File: src/rtl/seq_detect_param_if.sv
// ----------------------------------------------------------------------------
// seq_detect_param_if
//   Bundles the serial stream, the run-time configuration and the detector
//   status outputs of seq_detect_param. clk and rst stay plain module ports.
//
//   master : stream/config source (drives data_in .. overlap_en)
//   slave  : the detector (drives out, armed, cfg_err, match_cnt)
//
//   data_in     serial data bit
//   in_valid    qualifies data_in
//   cfg_load    latch pattern/pat_len/overlap_en and restart the search
//   pattern     pattern bits, pattern[pat_len-1] is first on the wire
//   pat_len     active pattern length, legal 1..PAT_W
//   overlap_en  1 = overlapping matches, 0 = non-overlapping
//   out         one-cycle match pulse
//   armed       detector is searching
//   cfg_err     sticky illegal-length flag
//   match_cnt   saturating match count (zero unless MATCH_CNT_EN)
// ----------------------------------------------------------------------------
interface seq_detect_param_if #(
    parameter int PAT_W = 8,
    parameter int LEN_W = 4,
    parameter int CNT_W = 16
) ();
    logic             data_in;
    logic             in_valid;
    logic             cfg_load;
    logic [PAT_W-1:0] pattern;
    logic [LEN_W-1:0] pat_len;
    logic             overlap_en;
    logic             out;
    logic             armed;
    logic             cfg_err;
    logic [CNT_W-1:0] match_cnt;

    modport master (
        output data_in, in_valid, cfg_load, pattern, pat_len, overlap_en,
        input  out, armed, cfg_err, match_cnt
    );

    modport slave (
        input  data_in, in_valid, cfg_load, pattern, pat_len, overlap_en,
        output out, armed, cfg_err, match_cnt
    );
endinterface

File: src/rtl/seq_detect_param.sv
// ----------------------------------------------------------------------------
// seq_detect_param
//   Runtime-programmable serial bit-pattern detector. A pattern of 1..PAT_W
//   bits is loaded with cfg_load; every in_valid bit is shifted into a
//   history register and a registered one-cycle pulse on bus.out marks each
//   occurrence. Overlapping or non-overlapping detection is selectable.
//
//   Ports
//     clk   rising-edge clock
//     rst   asynchronous reset, active-low
//     bus   seq_detect_param_if.slave (stream, config, status)
//
//   Build option
//     MATCH_CNT_EN  when defined, bus.match_cnt is a saturating count of
//                   matches; otherwise it is tied to zero with no flops.
//
//   state | meaning
//   ------+---------------------------------------------------
//   IDLE  | unconfigured or last load illegal; data ignored
//   RUN   | configured; searching the qualified stream
// ----------------------------------------------------------------------------
module seq_detect_param #(
    parameter int PAT_W = 8,
    parameter int LEN_W = 4,
    parameter int CNT_W = 16
) (
    input  logic                clk,
    input  logic                rst,
    seq_detect_param_if.slave   bus
);

    typedef enum logic {IDLE = 1'b0, RUN = 1'b1} state_t;

    state_t           state;
    logic [PAT_W-1:0] hist_q;
    logic [PAT_W-1:0] pat_q;
    logic [LEN_W-1:0] len_q;
    logic [LEN_W-1:0] fill_q;
    logic             ovl_q;
    logic             out_q;
    logic             armed_q;
    logic             err_q;

    logic             len_legal;
    logic [PAT_W-1:0] hist_next;
    logic [LEN_W-1:0] fill_next;
    logic             pat_eq;
    logic             hit;

    // Matching works on the post-shift history so the pulse follows the
    // edge that samples the final pattern bit.
    always_comb begin
        len_legal = (bus.pat_len != '0) && (int'(bus.pat_len) <= PAT_W);
        hist_next = {hist_q[PAT_W-2:0], bus.data_in};
        fill_next = (int'(fill_q) >= PAT_W) ? fill_q : fill_q + 1'b1;
        pat_eq    = 1'b1;
        for (int i = 0; i < PAT_W; i++) begin
            if ((i < int'(len_q)) && (hist_next[i] != pat_q[i])) begin
                pat_eq = 1'b0;
            end
        end
        // cfg_load takes priority over a coincident data bit.
        hit = (state == RUN) && bus.in_valid && !bus.cfg_load &&
              (fill_next >= len_q) && pat_eq;
    end

`ifdef MATCH_CNT_EN
    logic [CNT_W-1:0] cnt_q;
`endif

    always_ff @(posedge clk or negedge rst) begin
        if (!rst) begin
            state   <= IDLE;
            hist_q  <= '0;
            pat_q   <= '0;
            len_q   <= '0;
            fill_q  <= '0;
            ovl_q   <= 1'b0;
            out_q   <= 1'b0;
            armed_q <= 1'b0;
            err_q   <= 1'b0;
`ifdef MATCH_CNT_EN
            cnt_q   <= '0;
`endif
        end else begin
            out_q <= hit;
            if (bus.cfg_load) begin
                hist_q <= '0;
                fill_q <= '0;
                if (len_legal) begin
                    pat_q   <= bus.pattern;
                    len_q   <= bus.pat_len;
                    ovl_q   <= bus.overlap_en;
                    err_q   <= 1'b0;
                    state   <= RUN;
                    armed_q <= 1'b1;
`ifdef MATCH_CNT_EN
                    cnt_q   <= '0;
`endif
                end else begin
                    err_q   <= 1'b1;
                    state   <= IDLE;
                    armed_q <= 1'b0;
                end
            end else if ((state == RUN) && bus.in_valid) begin
                hist_q <= hist_next;
                // Non-overlapping: a hit consumes its bits, so the next
                // match needs a full pattern of fresh bits.
                fill_q <= (hit && !ovl_q) ? '0 : fill_next;
`ifdef MATCH_CNT_EN
                if (hit && (cnt_q != '1)) begin
                    cnt_q <= cnt_q + 1'b1;
                end
`endif
            end
        end
    end

    assign bus.out     = out_q;
    assign bus.armed   = armed_q;
    assign bus.cfg_err = err_q;
`ifdef MATCH_CNT_EN
    assign bus.match_cnt = cnt_q;
`else
    assign bus.match_cnt = '0;
`endif

endmodule

File: src/flat_wrapper.sv
// flat-port wrapper written by rule: the top's interface ports become plain ports
module seq_detect_param_flat 
#(
    parameter int PAT_W = 8,
    parameter int LEN_W = 4,
    parameter int CNT_W = 16
)
  (clk, rst, bus_data_in, bus_in_valid, bus_cfg_load, bus_pattern, bus_pat_len, bus_overlap_en, bus_out, bus_armed, bus_cfg_err, bus_match_cnt);
  seq_detect_param_if #(.PAT_W(PAT_W), .LEN_W(LEN_W), .CNT_W(CNT_W)) bus_i ();
  input  logic clk;
  input  logic rst;
  input wire logic [$bits(bus_i.data_in)-1:0] bus_data_in;
  input wire logic [$bits(bus_i.in_valid)-1:0] bus_in_valid;
  input wire logic [$bits(bus_i.cfg_load)-1:0] bus_cfg_load;
  input wire logic [$bits(bus_i.pattern)-1:0] bus_pattern;
  input wire logic [$bits(bus_i.pat_len)-1:0] bus_pat_len;
  input wire logic [$bits(bus_i.overlap_en)-1:0] bus_overlap_en;
  output wire logic [$bits(bus_i.out)-1:0] bus_out;
  output wire logic [$bits(bus_i.armed)-1:0] bus_armed;
  output wire logic [$bits(bus_i.cfg_err)-1:0] bus_cfg_err;
  output wire logic [$bits(bus_i.match_cnt)-1:0] bus_match_cnt;
  assign bus_i.data_in = bus_data_in;
  assign bus_i.in_valid = bus_in_valid;
  assign bus_i.cfg_load = bus_cfg_load;
  assign bus_i.pattern = bus_pattern;
  assign bus_i.pat_len = bus_pat_len;
  assign bus_i.overlap_en = bus_overlap_en;
  assign bus_out = bus_i.out;
  assign bus_armed = bus_i.armed;
  assign bus_cfg_err = bus_i.cfg_err;
  assign bus_match_cnt = bus_i.match_cnt;
  seq_detect_param #(.PAT_W(PAT_W), .LEN_W(LEN_W), .CNT_W(CNT_W)) u_core (.clk(clk), .rst(rst), .bus(bus_i));
endmodule
File: config.mk
export PLATFORM = ihp-sg13g2
export DESIGN_NAME = seq_detect_param_flat
export DESIGN_NICKNAME = d
export VERILOG_FILES = /design/src/rtl/seq_detect_param_if.sv /design/src/rtl/seq_detect_param.sv /design/src/flat_wrapper.sv
export SDC_FILE = /design/constraint.sdc
export NUM_CORES = 1
export LEC_CHECK = 0
export BUFFER_PORTS_ARGS = -buffer_cell sg13g2_buf_2
export CORE_MARGIN = 24
export CORE_UTILIZATION = 54
export CTS_CLUSTER_DIAMETER = 60
export DETAILED_ROUTE_END_ITERATION = 10
export PLACE_DENSITY = 0.81
export SLEW_MARGIN = 20
export SYNTH_ARGS = -nofsm -noshare
export SYNTH_HDL_FRONTEND = slang
export SYNTH_SLANG_ARGS = --single-unit
File: constraint.sdc
create_clock -name clk -period 1.35 [get_ports clk]
set_input_delay 0.0675 -clock clk [delete_from_list [all_inputs] [get_ports clk]]
set_output_delay 0.0675 -clock clk [all_outputs]
set_load 0.01 [all_outputs]
Word-level counts from Yosys, hierarchy flattened
Cells that the tools add are included.
Widths: inputs -> output; s select.
{"block": "word_totals", "output_inout_bits": 19, "word_cells": 63, "register_bits": 27, "in_bits": 18}
{"block": "classes", "n_reduce_logical": 19, "add_sub_neg": 1, "n_lt_le_gt_ge": 11, "n_eq_ne": 8, "muxes": 16}
{"op": "$lt 3x4->1 const A", "n": 4}
{"op": "$mux 4", "n": 4}
{"op": "$logic_and 1x1->1", "n": 14}
{"op": "$mux 7", "n": 2}
{"op": "$mux 1", "n": 10}
{"op": "$lt 1x4->1 const A", "n": 2}
{"op": "$lt 2x4->1 const A", "n": 2}
{"op": "$ne 1x1->1", "n": 8}
{"op": "$add 4x1->4 const B", "n": 1}
{"op": "$ge 4x4->1", "n": 1}
{"op": "$ge 4x4->1 const B", "n": 1}
{"op": "$le 4x4->1 const B", "n": 1}
{"op": "$reduce_bool 4->1", "n": 1}
{"op": "$logic_not 1->1", "n": 2}
{"op": "$reduce_and 2->1", "n": 1}
{"op": "$reduce_bool 2->1", "n": 1}

Depth between registers and ports, before layout
Gate-level depths: netlist of run 1.
{"block": "depth", "depth_word": 15, "ltp_mapped": 7, "ltp_nobuf": 6}

Least setup slack after synthesis of run 1
Ideal clock, no wire load.
{"block": "synth_timing", "kind": "flip-flop to flip-flop", "startpoint": "reg u_core.len_q[2]", "endpoint": "reg u_core.fill_q[0]", "t_required_ns": 1.223, "arrival_ns": 0.939, "path_stages_with_launch": 8, "slack_ns": 0.284, "synth_period_minus_slack_ns": 1.066, "setup_time_ns": 0.127, "path_buffers": 1, "path_cell_list": "dfrbpq_1 > buf_16 > nor2b_1 > a21oi_1 > nor4_2 > a21oi_1 > nor4_2 > nor3_1"}
{"block": "synth_between", "elab_chain_len": 15, "word_cells_on_any_way": 31, "classes_between": "9 x order compare; 11 x mux; 11 x reduce/logical"}
{"element": "start, declared", "line": "seq_detect_param.sv:37", "text": "logic [LEN_W-1:0] len_q;"}
{"element": "start signal, assigned", "line": "seq_detect_param.sv:92", "text": "len_q <= bus.pat_len;"}
{"element": "$lt 1x4->1", "line": "seq_detect_param.sv:58", "text": "if ((i < int'(len_q)) && (hist_next[i] != pat_q[i])) begin"}
{"element": "$logic_and 1x1->1", "line": "seq_detect_param.sv:58"}
{"element": "$mux 1 (8 in a row)", "line": "seq_detect_param.sv:58"}
{"element": "$logic_and 1x1->1 *", "line": "seq_detect_param.sv:64", "text": "(fill_next >= len_q) && pat_eq;"}
{"element": "$logic_and 1x1->1 *", "line": "seq_detect_param.sv:109", "text": "fill_q <= (hit && !ovl_q) ? '0 : fill_next;"}
{"element": "$mux 4 *", "line": "seq_detect_param.sv:109"}
{"element": "$mux 4 *", "line": "seq_detect_param.sv:105", "text": "end else if ((state == RUN) && bus.in_valid) begin"}
{"element": "$mux 4 *", "line": "seq_detect_param.sv:87", "text": "if (bus.cfg_load) begin"}
{"element": "end signal, assigned", "line": "seq_detect_param.sv:109"}
{"element": "end, declared", "line": "seq_detect_param.sv:38", "text": "logic [LEN_W-1:0] fill_q;"}
Every way passes the cells marked *; elsewhere a longest branch is shown, timed or not. The select of a mux whose other input is x is not followed.
A chain may end at the register's enable or synchronous reset.

Worst setup path after layout of run 1
{"block": "layout_timing", "startpoint": "reg u_core.fill_q[0]", "endpoint": "reg u_core.fill_q[3]"}
{"block": "layout_between", "elab_chain_len": 9, "word_cells_on_any_way": 10, "classes_between": "1 x add/sub; 2 x order compare; 4 x mux; 3 x reduce/logical"}
{"element": "$add 4x1->4 or $ge 4x4->1 (tied branches)", "line": "seq_detect_param.sv:55", "text": "fill_next = (int'(fill_q) >= PAT_W) ? fill_q : fill_q + 1'b1;"}
{"element": "$mux 4 *", "line": "seq_detect_param.sv:55"}
{"element": "$ge 4x4->1", "line": "seq_detect_param.sv:64"}
{"element": "$logic_and 1x1->1", "line": "seq_detect_param.sv:63", "text": "hit = (state == RUN) && bus.in_valid && !bus.cfg_load &&"}
{"element": "$logic_and 1x1->1", "line": "seq_detect_param.sv:64"}
{"element": "$logic_and 1x1->1", "line": "seq_detect_param.sv:109"}
{"element": "$mux 4 *", "line": "seq_detect_param.sv:109"}
{"element": "$mux 4 *", "line": "seq_detect_param.sv:105"}
{"element": "$mux 4 *", "line": "seq_detect_param.sv:87"}
Marks and branches as above.

==> results.txt, run 1 <==
----------------------------------------------------
[Timing]
  Transition at the pin with the smallest max-transition slack ... 0.2387 ns
  Rel. slew slack ... 90.48%
  Min Tclk post-route ... 1.191 ns
  Post-route setup TNS ... 0 ns
  Highest attainable clock frequency ... 839.6 MHz
  Final worst-path cycle share ... 88.23%
  RSZ-0062 raised after global routing ... no
  Final Max Slew Viols ... 0
  Final Hold Viols ... 0
  Post-route worst hold slack ... 0.04282 ns
  Pins over their fanout limit ... 0
  Smallest setup slack after layout ... 0.1589 ns
  Total of endpoints with negative setup slack in the final report ... 0
  Skew final ... 0.003530 ns

[Route]
  Vias after detailed routing ... 1108
  Metal3 WL post-DR ... 2.134 mm
  DR pass1 iterations ... 4
  Detailed Route Iter0 Violations ... 109
  Routed wire per std cell ... 26.11 µm
  Via count normalized by instance count ... 5.957
  Wl on Metal2 ... 2.543 mm
  Antenna violation net count after detailed routing ... 0
  Uppermost routed layer ... Metal5
  DRC violation count after routing ... 0
  Detailed Route WL ... 4.857 mm
  Sum of Metal4 wire segment lengths after detailed routing ... 155 µm

[GRT]
  Wire length of the first global-routing pass ... 7.552 mm
  Vias in the first global route ... 1147
  Gr usage total ... 4.933%
  Overflow left after global routing ... 0
  Largest net degree at the start of global routing ... 9
  Initial antenna violation count ... 0

[Setup path]
  Sort of element at the end of the critical path ... flop
  Maximum net fanout on the critical path ... 5
  Crit-path cells ... nor2b_2 > and3_1 > nor3_1 > a221oi_1 > nor4_2 > nor3_1
  Critical Path Most Common Cell ... sg13g2_nor3_1
  Classification of the worst setup path ... reg -> reg
  CP required ... 1.42 ns
  Startpoint type of the worst setup path ... flop
  Launch point of the worst path ... u_core.fill_q[0]
  Critical Path AT ... 1.26 ns
  Reg2reg start ... u_core.fill_q[0]
  Critical Path Slowest Stage Cell ... sg13g2_a221oi_1
  Largest incremental delay on the critical path ... 0.23 ns

[Place]
  Worst Setup Slack post-DPL ... 0.1986 ns
  Count of input and output buffers ... 20
  Final HPWL from detailed placement ... 3.879 mm
  Routability cong. ... 0.6158

[CTS]
  Post-CTS sizing ... 0
  CTS H-Tree Depth ... 2
  Later-pin clock latency in the skew report ... 0.20 ns
  Hold_buf cts ... 0
  Number of buffers on the longest clock path ... 2
  Root buffer cell ... sg13g2_buf_4
  Clock sink count ... 27
  TritonCTS clock tree ... done
  CTS Buf Count ... 5
  # Post-CTS Setup Buffers ... 0
  Clock-pin transition on the worst setup and hold timing paths ... 0.05 ns

[Synth]
  Commonest register cell after synthesis ... sg13g2_dfrbpq_1
  Number of warnings issued by yosys ... 1
  Register area share after synthesis ... 49.49%
  Area share of the largest cell type after synthesis ... 49.49%
  Synth top cells by count ... sg13g2_dfrbpq_1 (27), sg13g2_buf_1 (18), sg13g2_nand2_1 (16)
  Number of library cell types mapped by synthesis ... 29
  Seq cells post-synth ... 27
  Avg Inst Size Synth ... 17.24 µm²
  Dominant cell by count in the synthesized netlist ... sg13g2_dfrbpq_1
  Library cell with the largest summed area after synthesis ... sg13g2_dfrbpq_1
  Gate count after technology mapping ... 155
  Total standard cell area after synthesis ... 0.002673 mm²
  Main area contributors after synthesis ... sg13g2_dfrbpq_1 (49%), sg13g2_mux2_1 (8.1%), sg13g2_a21oi_1 (5.1%)

[Floorplanning]
  Core outline area ... 0.004503 mm²
  Y dimension of the die ... 118.4 µm
  Count of pins on the block boundary ... 37
  Starting density of the core ... 59.35%
  Die extent in x ... 118.4 µm
  Full die area ... 0.01401 mm²
  # rows ... 17
  Number of well-tap cells placed ... 0

[Power and ir drop]
  Peak supply drop ... 5262 µV
  Power density cells ... 605.0 mW/mm²
  PnR Total Power ... 1.776 mW
  Leakage component of the power ... 112.6 nW

[Worst hold path]
  Worst hold path type ... in -> reg
  Launch point of the worst hold path ... bus_cfg_load

[Layout]
  Number of inserted diodes ... 0
  End-of-flow core utilization ... 65.19%
  Count of filler cells inserted in the layout ... 227
  Number of nets in the layout ... 205
  Total area of multi-input combinational cells ... 0.001130 mm²
  Layout Area Growth over Synthesis ... 9.844%
  Area of all sequential standard cells ... 0.001323 mm²
  Fraction of layout cells with a size suffix above 1 ... 17.74%

[Status]
  Status ... finished clean

[Run]
  Reported max-cap violation count ... 0

----------------------------------------------------
stage by stage:
step                      std cells  area (µm²)
after floorplan                 170        2781
after global placement          180        2858
after detailed placement        180        2858
after CTS                       186        2936
after global routing            186        2936
final                           186        2936
critical path: cells and delay by family, from the launching register on:
family | cells | cell delay [ns]
compound gates | 1 | 0.23
flops | 1 | 0.22
simple gates | 5 | 0.62
per-layer routing:
layer / vias up / track usage, %
Metal3: 38 / 7.629
Metal1: 577 / -
Metal4: 2 / 0.1002
Metal5: - / 0
Metal2: 491 / 12.59
where the power goes:
part           internal, mW  switching [mW]  total, mW
clock                 0.139           0.163      0.302
sequential             1.17          0.0528       1.23
combinational         0.125           0.122      0.247
flip-flops by register name (all words and copies together), names as in the netlist:
name / count
u_core.fill_q: 4
u_core.hist_q: 7
u_core.pat_q: 8
u_core.ovl_q: 1
u_core.bus.cfg_err: 1
u_core.len_q: 4
u_core.bus.out: 1
u_core.bus.armed: 1
cell type report:
class / instances / share of cell area [%]
Clock inverter: 1 / 0.1854
Clock buffer: 5 / 2.472
Inverter: 5 / 0.9271
Multi-Input combinational cell: 102 / 38.50
Timing Repair Buffer: 30 / 8.900
Tie cell: 16 / 3.955
Sequential cell: 27 / 45.06
cells by family (layout without fill, tap and decap cells):
kind of cell           Yosys count  count (layout)  synth area share, %
AO/OA/AOI/OAI                   25              25                9.095
XOR/XNOR                        12              12                6.517
buffers and inverters           25              41                7.943
flip-flops                      27              27                49.49
multiplexers                    13              13                8.894
other                            1              16               0.2716
AND/OR/NAND/NOR                 52              52                17.79
cells in the final DEF (no fill, tap or decap), drive strengths merged:
cell type / Yosys / layout
nand2: 18 / 18
nand3: 4 / 4
mux2: 13 / 13
dfrbpq: 27 / 27
xor2: 7 / 7
and2: 3 / 3
a21oi: 15 / 15
nor4: 3 / 3
a221oi: 1 / 1
tielo: 1 / 16
o21ai: 5 / 5
buf: 20 / 35
and3: 1 / 1
a21o: 2 / 2
nor2: 5 / 5
or2: 1 / 1
xnor2: 5 / 5
nand2b: 6 / 6
nor2b: 4 / 4
inv: 5 / 6
nor3: 7 / 7
a22oi: 2 / 2
path summary, 6_finish.rpt:
| check | depth (start not counted) | slack [ns] | end |
|---|---|---|---|
| hold reg to reg | 2 | 0.32 | u_core.hist_q[6] |
| setup / recovery | 6 | 0.16 | u_core.fill_q[3] |
| hold / removal | 2 | 0.04 | u_core.bus.armed |
| max in group asynchronous | 2 | 0.93 | u_core.len_q[3] |
| min in group asynchronous | 1 | 0.10 | u_core.hist_q[1] |
| setup reg to reg | 6 | 0.16 | u_core.fill_q[3] |
Power figures use the tool's default switching activity.
==> run 2: changes to the inputs <==
PLACE_DENSITY = 0.84   (was 0.81)
==> run 2 against run 1 <==
Net effect: worst setup slack got worse by 0.046 ns; die area unchanged; largest power group unchanged; cell count up 0.54%; largest cell class unchanged; register-to-register slack worse by 0.05 ns.
==> results.txt, run 2 (synthesized netlist as in run 1, its figures left out) <==
----------------------------------------------------
[CTS]
  Later-pin clock latency in the skew report ... 0.20 ns (about the same)
  Clock-pin transition on the worst setup and hold timing paths ... 0.05 ns (about the same)
  # Post-CTS Setup Buffers ... 0 (unchanged)
  CTS Buf Count ... 5 (unchanged)
  Clock sink count ... 27 (unchanged)
  Post-CTS sizing ... 0 (unchanged)
  Hold_buf cts ... 0 (unchanged)
  TritonCTS clock tree ... done
  CTS H-Tree Depth ... 2 (unchanged)
  Root buffer cell ... sg13g2_buf_4
  Number of buffers on the longest clock path ... 2 (unchanged)

[Timing]
  Skew final ... 0.003799 ns (+0.0002690 ns)
  Rel. slew slack ... 90.37% (-0.11 points)
  Pins over their fanout limit ... 0 (unchanged)
  Post-route setup TNS ... 0 ns (unchanged)
  Transition at the pin with the smallest max-transition slack ... 0.2415 ns (+0.002799 ns)
  Total of endpoints with negative setup slack in the final report ... 0 (unchanged)
  Final worst-path cycle share ... 91.66% (+3.4 points)
  Min Tclk post-route ... 1.237 ns (+0.04626 ns)
  Final Hold Viols ... 0 (unchanged)
  RSZ-0062 raised after global routing ... no
  Highest attainable clock frequency ... 808.2 MHz (-3.7%)
  Final Max Slew Viols ... 0 (unchanged)

[Power and ir drop]
  Power density cells ... 607.2 mW/mm² (+0.37%)
  Peak supply drop ... 4455 µV (-15%)
  PnR Total Power ... 1.787 mW (+0.62%)
  Leakage component of the power ... 114.3 nW (+1.5%)

[Setup path]
  Crit-path cells ... nor2b_2 > and3_1 > nor3_1 > a221oi_1 > nor4_2 > nor3_1
  Largest incremental delay on the critical path ... 0.24 ns (about the same)
  Critical Path Slowest Stage Cell ... sg13g2_dfrbpq_1
  Maximum net fanout on the critical path ... 5 (unchanged)
  CP delay by family, top ... simple AND/OR/NAND/NOR gates
  Startpoint type of the worst setup path ... flop
  Sort of element at the end of the critical path ... flop
  Classification of the worst setup path ... reg -> reg
  CP required ... 1.41 ns (about the same)
  Critical Path Most Common Cell ... sg13g2_nor3_1
  Buffers and inverters on the worst path ... 0 (unchanged)
  Critical Path AT ... 1.30 ns (+0.04 ns)

[Floorplanning]
  Die extent in x ... 118.4 µm (unchanged)
  Count of pins on the block boundary ... 37 (unchanged)
  Full die area ... 0.01401 mm² (unchanged)
  Core outline area ... 0.004503 mm² (unchanged)
  # rows ... 17 (unchanged)
  Number of well-tap cells placed ... 0 (unchanged)
  Starting density of the core ... 59.35% (unchanged)
  Y dimension of the die ... 118.4 µm (unchanged)

[Route]
  DRC violation count after routing ... 0 (unchanged)
  Routed wire per std cell ... 26.03 µm (-0.33%)
  Wl on Metal2 ... 2.557 mm (+0.55%)
  Metal3 WL post-DR ... 2.152 mm (+0.84%)
  Sum of Metal4 wire segment lengths after detailed routing ... 157 µm (+1.3%)
  DR pass1 iterations ... 4 (unchanged)
  Detailed Route Iter0 Violations ... 86 (-21%)
  Detailed Route WL ... 4.867 mm (+0.21%)
  Vias after detailed routing ... 1125 (+1.5%)
  Antenna violation net count after detailed routing ... 0 (unchanged)
  Via count normalized by instance count ... 6.016 (+0.99%)

[GRT]
  GR Util Metal4 ... 0% (-0.10 points)
  Metal3 usage ... 7.706% (+0.077 points)
  Overflow left after global routing ... 0 (unchanged)
  Gr usage total ... 5.050% (+0.12 points)
  Layer with the highest usage after global routing ... Metal2
  Metal2 usage in global routing ... 13.13% (+0.53 points)
  Wire length of the first global-routing pass ... 7.776 mm (+3.0%)
  Vias in the first global route ... 1142 (-0.44%)
  Largest net degree at the start of global routing ... 9 (unchanged)
  Initial antenna violation count ... 0 (unchanged)

[Place]
  Cell Area, Placed ... 0.002865 mm² (+0.25%)
  Count of input and output buffers ... 20 (unchanged)
  Final HPWL from detailed placement ... 3.898 mm (+0.47%)
  Routability cong. ... 0.6007 (-2.5%)

[Layout]
  Commonest cells after routing, fill and taps aside ... sg13g2_dfrbpq_1 (27), sg13g2_buf_2 (20), sg13g2_nand2_1 (16), sg13g2_tielo (16), sg13g2_a21oi_1 (15)
  Number of inserted diodes ... 0 (unchanged)
  Layout Area Growth over Synthesis ... 10.12%
  Area of all sequential standard cells ... 0.001323 mm² (unchanged)
  Register ranked first by flip-flop count ... u_core.pat_q
  Final non-filler cell area ... 0.002943 mm² (+0.25%)
  Largest registers in the final layout ... u_core.pat_q: 8 flops, u_core.hist_q: 7 flops
  Count of filler cells inserted in the layout ... 218 (-4.0%)
  Flip-flop count of the largest register, all copies and words added ... 8 (unchanged)
  Most common library cell in the layout ignoring fill and taps ... sg13g2_dfrbpq_1
  Number of nets in the layout ... 206 (+0.49%)
  Fraction of layout cells with a size suffix above 1 ... 17.65% (-0.095 points)
  Total area of multi-input combinational cells ... 0.001130 mm² (unchanged)

[Status]
  Status ... finished clean

[Run]
  Reported max-cap violation count ... 0 (unchanged)

[Worst hold path]
  Worst hold path type ... in -> reg

----------------------------------------------------
## run 2: worst paths after layout
| path | startpoint | end | slack, ns | depth (start not counted) |
|---|---|---|---|---|
| hold reg to reg | u_core.hist_q[6] | u_core.hist_q[6] | 0.31 | 2 |
| min in group asynchronous | rst | u_core.pat_q[2] | 0.09 | 1 |
| hold / removal | bus_cfg_load | u_core.hist_q[6] | 0.03 | 2 |
| setup reg to reg | u_core.fill_q[0] | u_core.fill_q[3] | 0.11 | 6 |
| max in group asynchronous | rst | u_core.bus.cfg_err | 0.86 | 3 |
| setup / recovery | u_core.fill_q[0] | u_core.fill_q[3] | 0.11 | 6 |
## run 2: layer usage
metal   share of wire, %  up-vias
Metal3                44       41
Metal5                 0        -
Metal4               3.2        0
Metal1                 -      579
Metal2                53      505
## run 2: worst register-to-register path, stage by stage (launching register included)
cell	delay (ns)
sg13g2_dfrbpq_1	0.24
sg13g2_nor2b_2	0.18
sg13g2_and3_1	0.15
sg13g2_nor3_1	0.05
sg13g2_a221oi_1	0.24
sg13g2_nor4_2	0.13
sg13g2_nor3_1	0.12
## run 2: through the flow
| step | worst slack [ns] | hold slack [ns] | std cells | utilization [%] |
|---|---|---|---|---|
| 6_report | 0.1126 | 0.02907 | 187 | 65.35 |
| 5_1_grt | 0.02635 | 0.02184 | 187 | 65.35 |
| 4_1_cts | 0.1150 | 0.02656 | 187 | 65.35 |
| 3_5_place_dp | 0.1501 | 0.2342 | 181 | 63.62 |
| 3_3_place_gp | 0.2217 | 0.2353 | 181 | 63.62 |
| 2_1_floorplan | 0.2844 | 0.1262 | 170 | - |
## run 2: cell type report
type | count | share of cell area, %
clock inverter | 1 | 0.1850
timing repair buffer | 31 | 9.125
inverter | 5 | 0.9248
clock buffer | 5 | 2.466
sequential | 27 | 44.94
tie | 16 | 3.946
multi-input combinational | 102 | 38.41
## run 2: report_power, final
part / total (mW) / switching, mW / internal (mW)
clock network: 0.306 / 0.167 / 0.139
logic: 0.252 / 0.125 / 0.126
registers: 1.23 / 0.0558 / 1.17
==> run 3: changes to the inputs <==
ABC_AREA = 1   (was unset)
CAP_MARGIN = 20   (was unset)
==> run 3 against run 2 <==
Net effect: cell count rose by 9.6%; die area fell by 2.1%; largest power group unchanged; sequential power barely moved; critical endpoint is now u_core.fill_q[0]; highest routed layer is now Metal5.
==> results.txt, run 3 <==
----------------------------------------------------
[Layout]
  Register ranked first by flip-flop count ... u_core.pat_q
  Count of filler cells inserted in the layout ... 219 (+0.46%)
  Flip-flop count of the largest register, all copies and words added ... 8 (unchanged)
  Layout Area Growth over Synthesis ... 12.46%
  Fraction of layout cells with a size suffix above 1 ... 14.15% (-3.5 points)
  Commonest cells after routing, fill and taps aside ... sg13g2_nand2_1 (35), sg13g2_dfrbpq_1 (27), sg13g2_buf_2 (25)
  Number of nets in the layout ... 224 (+8.7%)
  Largest registers in the final layout ... u_core.pat_q: 8 flops, u_core.hist_q: 7 flops
  Most common library cell in the layout ignoring fill and taps ... sg13g2_nand2_1
  Number of inserted diodes ... 0 (unchanged)

[Place]
  Worst Setup Slack post-DPL ... 0.2596 ns (+0.1094 ns)
  Final HPWL from detailed placement ... 3.717 mm (-4.6%)
  Count of input and output buffers ... 20 (unchanged)
  Routability cong. ... 0.5770 (-3.9%)

[GRT]
  Overflow left after global routing ... 0 (unchanged)
  Initial antenna violation count ... 0 (unchanged)
  Gr usage total ... 5.009% (-0.041 points)
  Largest net degree at the start of global routing ... 9 (unchanged)
  Vias in the first global route ... 1200 (+5.1%)
  Wire length of the first global-routing pass ... 7.588 mm (-2.4%)

[Route]
  Sum of Metal4 wire segment lengths after detailed routing ... 158 µm (+0.64%)
  Via count normalized by instance count ... 5.639 (-6.3%)
  Metal3 WL post-DR ... 2.206 mm (+2.5%)
  DRC violation count after routing ... 0 (unchanged)
  DR pass1 iterations ... 4 (unchanged)
  Antenna violation net count after detailed routing ... 0 (unchanged)
  Wl on Metal2 ... 2.238 mm (-12%)
  Detailed Route WL ... 4.606 mm (-5.4%)
  Routed wire per std cell ... 22.47 µm (-14%)
  Vias after detailed routing ... 1156 (+2.8%)
  Detailed Route Iter0 Violations ... 99 (+15%)

[Timing]
  Skew final ... 0.01423 ns (+0.01043 ns)
  Pins over their fanout limit ... 0 (unchanged)
  Final Max Slew Viols ... 0 (unchanged)
  Total of endpoints with negative setup slack in the final report ... 0 (unchanged)
  Highest attainable clock frequency ... 866.1 MHz (+7.2%)
  Min Tclk post-route ... 1.155 ns (-0.08276 ns)
  RSZ-0062 raised after global routing ... no
  Smallest setup slack after layout ... 0.1954 ns (+0.08276 ns)
  Rel. slew slack ... 90.73% (+0.37 points)
  Transition at the pin with the smallest max-transition slack ... 0.2324 ns (-0.009164 ns)
  Final worst-path cycle share ... 85.53% (-6.1 points)
  Final Hold Viols ... 0 (unchanged)
  Post-route setup TNS ... 0 ns (unchanged)

[Synth]
  Number of warnings issued by yosys ... 1 (unchanged)
  Library cell with the largest summed area after synthesis ... sg13g2_dfrbpq_1
  Dominant cell by count in the synthesized netlist ... sg13g2_nand2_1
  Main area contributors after synthesis ... sg13g2_dfrbpq_1 (51%), sg13g2_nand2_1 (9.9%), sg13g2_mux2_1 (5.6%)
  Number of library cell types mapped by synthesis ... 20 (-31%)
  Total standard cell area after synthesis ... 0.002578 mm² (-3.5%)
  Register area share after synthesis ... 51.30% (+1.8 points)
  Avg Inst Size Synth ... 15.17 µm² (-12%)
  Seq cells post-synth ... 27 (unchanged)
  Commonest register cell after synthesis ... sg13g2_dfrbpq_1
  Area share of the largest cell type after synthesis ... 51.30% (+1.8 points)
  Synth top cells by count ... sg13g2_nand2_1 (35), sg13g2_dfrbpq_1 (27), sg13g2_inv_1 (19)
  Gate count after technology mapping ... 170 (+9.7%)

[CTS]
  Later-pin clock latency in the skew report ... 0.22 ns (+0.02 ns)
  Clock sink count ... 27 (unchanged)
  Clock-pin transition on the worst setup and hold timing paths ... 0.09 ns (+0.04 ns)
  CTS H-Tree Depth ... 2 (unchanged)
  Number of buffers on the longest clock path ... 2 (unchanged)
  CTS Buf Count ... 5 (unchanged)
  Root buffer cell ... sg13g2_buf_2
  TritonCTS clock tree ... done

[Setup path]
  Setup slack of the most critical reg-to-reg path ... 0.20 ns (+0.08 ns)
  Startpoint type of the worst setup path ... flop
  Sort of element at the end of the critical path ... flop
  Maximum net fanout on the critical path ... 5 (unchanged)
  Classification of the worst setup path ... reg -> reg
  CP required ... 1.46 ns (+0.05 ns)
  Critical Path AT ... 1.27 ns (-0.03 ns)

[Status]
  Status ... finished clean

[Floorplanning]
  Full die area ... 0.01371 mm² (-2.1%)
  Number of well-tap cells placed ... 0 (unchanged)
  # rows ... 17 (unchanged)
  Count of pins on the block boundary ... 37 (unchanged)
  Starting density of the core ... 58.45% (-0.89 points)
  Die extent in x ... 117.1 µm (-1.1%)
  Y dimension of the die ... 117.1 µm (-1.1%)
  Core outline area ... 0.004411 mm² (-2.1%)

[Power and ir drop]
  Power density cells ... 573.6 mW/mm² (-5.5%)
  Net Sw Frac ... 19.50% (+0.039 points)
  Power Internal ... 1.339 mW (-7.0%)
  Leakage component of the power ... 109.1 nW (-4.5%)
  Fraction of power consumed by combinational cells ... 13.3% (-0.8 points)
  Power share of the clock group ... 14.5% (-2.6 points)
  Net Sw Power ... 0.3243 mW (-6.7%)
  Peak supply drop ... 5060 µV (+14%)
  Share of power burned in registers ... 72.2% (+3.4 points)
  PnR Total Power ... 1.663 mW (-6.9%)

[Worst hold path]
  Worst hold path type ... in -> reg

[Run]
  Reported max-cap violation count ... 0 (unchanged)

----------------------------------------------------
-- run 3: cell count changes after synthesis, sizes merged, moves of 5 or more --
cell / previous run / this run
nor2: 5 / 12
nand3: 4 / 13
nand2: 18 / 36
nor3: 7 / 1
inv: 5 / 19
a21oi: 15 / 10
mux2: 13 / 8
-- run 3: final timing paths --
check	to	cells after the start	from
min in group asynchronous	u_core.hist_q[4]	1	rst
setup reg to reg	u_core.fill_q[0]	9	u_core.fill_q[3]
max in group asynchronous	u_core.bus.armed	2	rst
hold reg to reg	u_core.ovl_q	2	u_core.ovl_q
setup / recovery	u_core.fill_q[0]	9	u_core.fill_q[3]
hold / removal	u_core.len_q[2]	3	bus_pat_len[2]
-- run 3: per-stage QoR --
step | util [%] | instance area, µm² | instances | hold WS, ns
after floorplan | - | 2687 | 185 | 0.1413
after global placement | 63.47 | 2800 | 196 | 0.2478
after detailed placement | 63.47 | 2800 | 196 | 0.2492
after CTS | 64.62 | 2850 | 202 | 0.01041
after global routing | 65.73 | 2899 | 205 | 0.003405
final | 65.73 | 2899 | 205 | 0.03493
-- run 3: power groups by stage --
stage	Clock, mW	Combinational (mW)	Sequential (mW)
after floorplan	0	0.153	1.21
after global placement	0	0.207	1.22
after detailed placement	0	0.212	1.22
after CTS	0.247	0.214	1.20
after global routing	0.281	0.251	1.21
final	0.241	0.222	1.20
-- run 3: layer usage --
metal | track usage (%) | share of wire [%] | vias up
Metal1 | - | - | 599
Metal2 | 12.79 | 49 | 518
Metal3 | 7.822 | 48 | 37
Metal4 | 0 | 3.4 | 2
Metal5 | 0 | 0.022 | -
-- run 3: critical path, stage by stage (launching register included) --
cell             delay (ns)
sg13g2_dfrbpq_1        0.23
sg13g2_inv_1           0.10
sg13g2_nand3_1         0.14
sg13g2_nand2_1         0.09
sg13g2_nand2_1         0.07
sg13g2_a22oi_1         0.09
sg13g2_nand2_1         0.09
sg13g2_nand3_1         0.09
sg13g2_nand3_1         0.10
sg13g2_nand2_1         0.04
-- run 3: layout make-up --
| type | count | area, µm² | share of cell area (%) |
|---|---|---|---|
| Clock buffer | 5 | 45.36 | 1.564 |
| Multi-Input combinational cell | 105 | 1011 | 34.86 |
| Sequential cell | 27 | 1323 | 45.62 |
| Timing Repair Buffer | 32 | 295.7 | 10.20 |
| Inverter | 19 | 103.4 | 3.567 |
| Tie cell | 16 | 116.1 | 4.005 |
| Clock inverter | 1 | 5.443 | 0.1877 |
-- run 3: what timing repair did --
item	in CTS	in global routing
gates resized for setup	0	0
hold buffers	0	3
setup buffers	0	0
hold endpoints to repair	0	3
-- run 3: kinds of logic after synthesis --
family	after synthesis	share of synthesized area, %
other cells	1	0.2815
compound gates	20	7.106
mux	8	5.630
simple gates	67	20.83
flops	27	51.30
xor+xnor	10	5.630
buf+inv	37	9.219
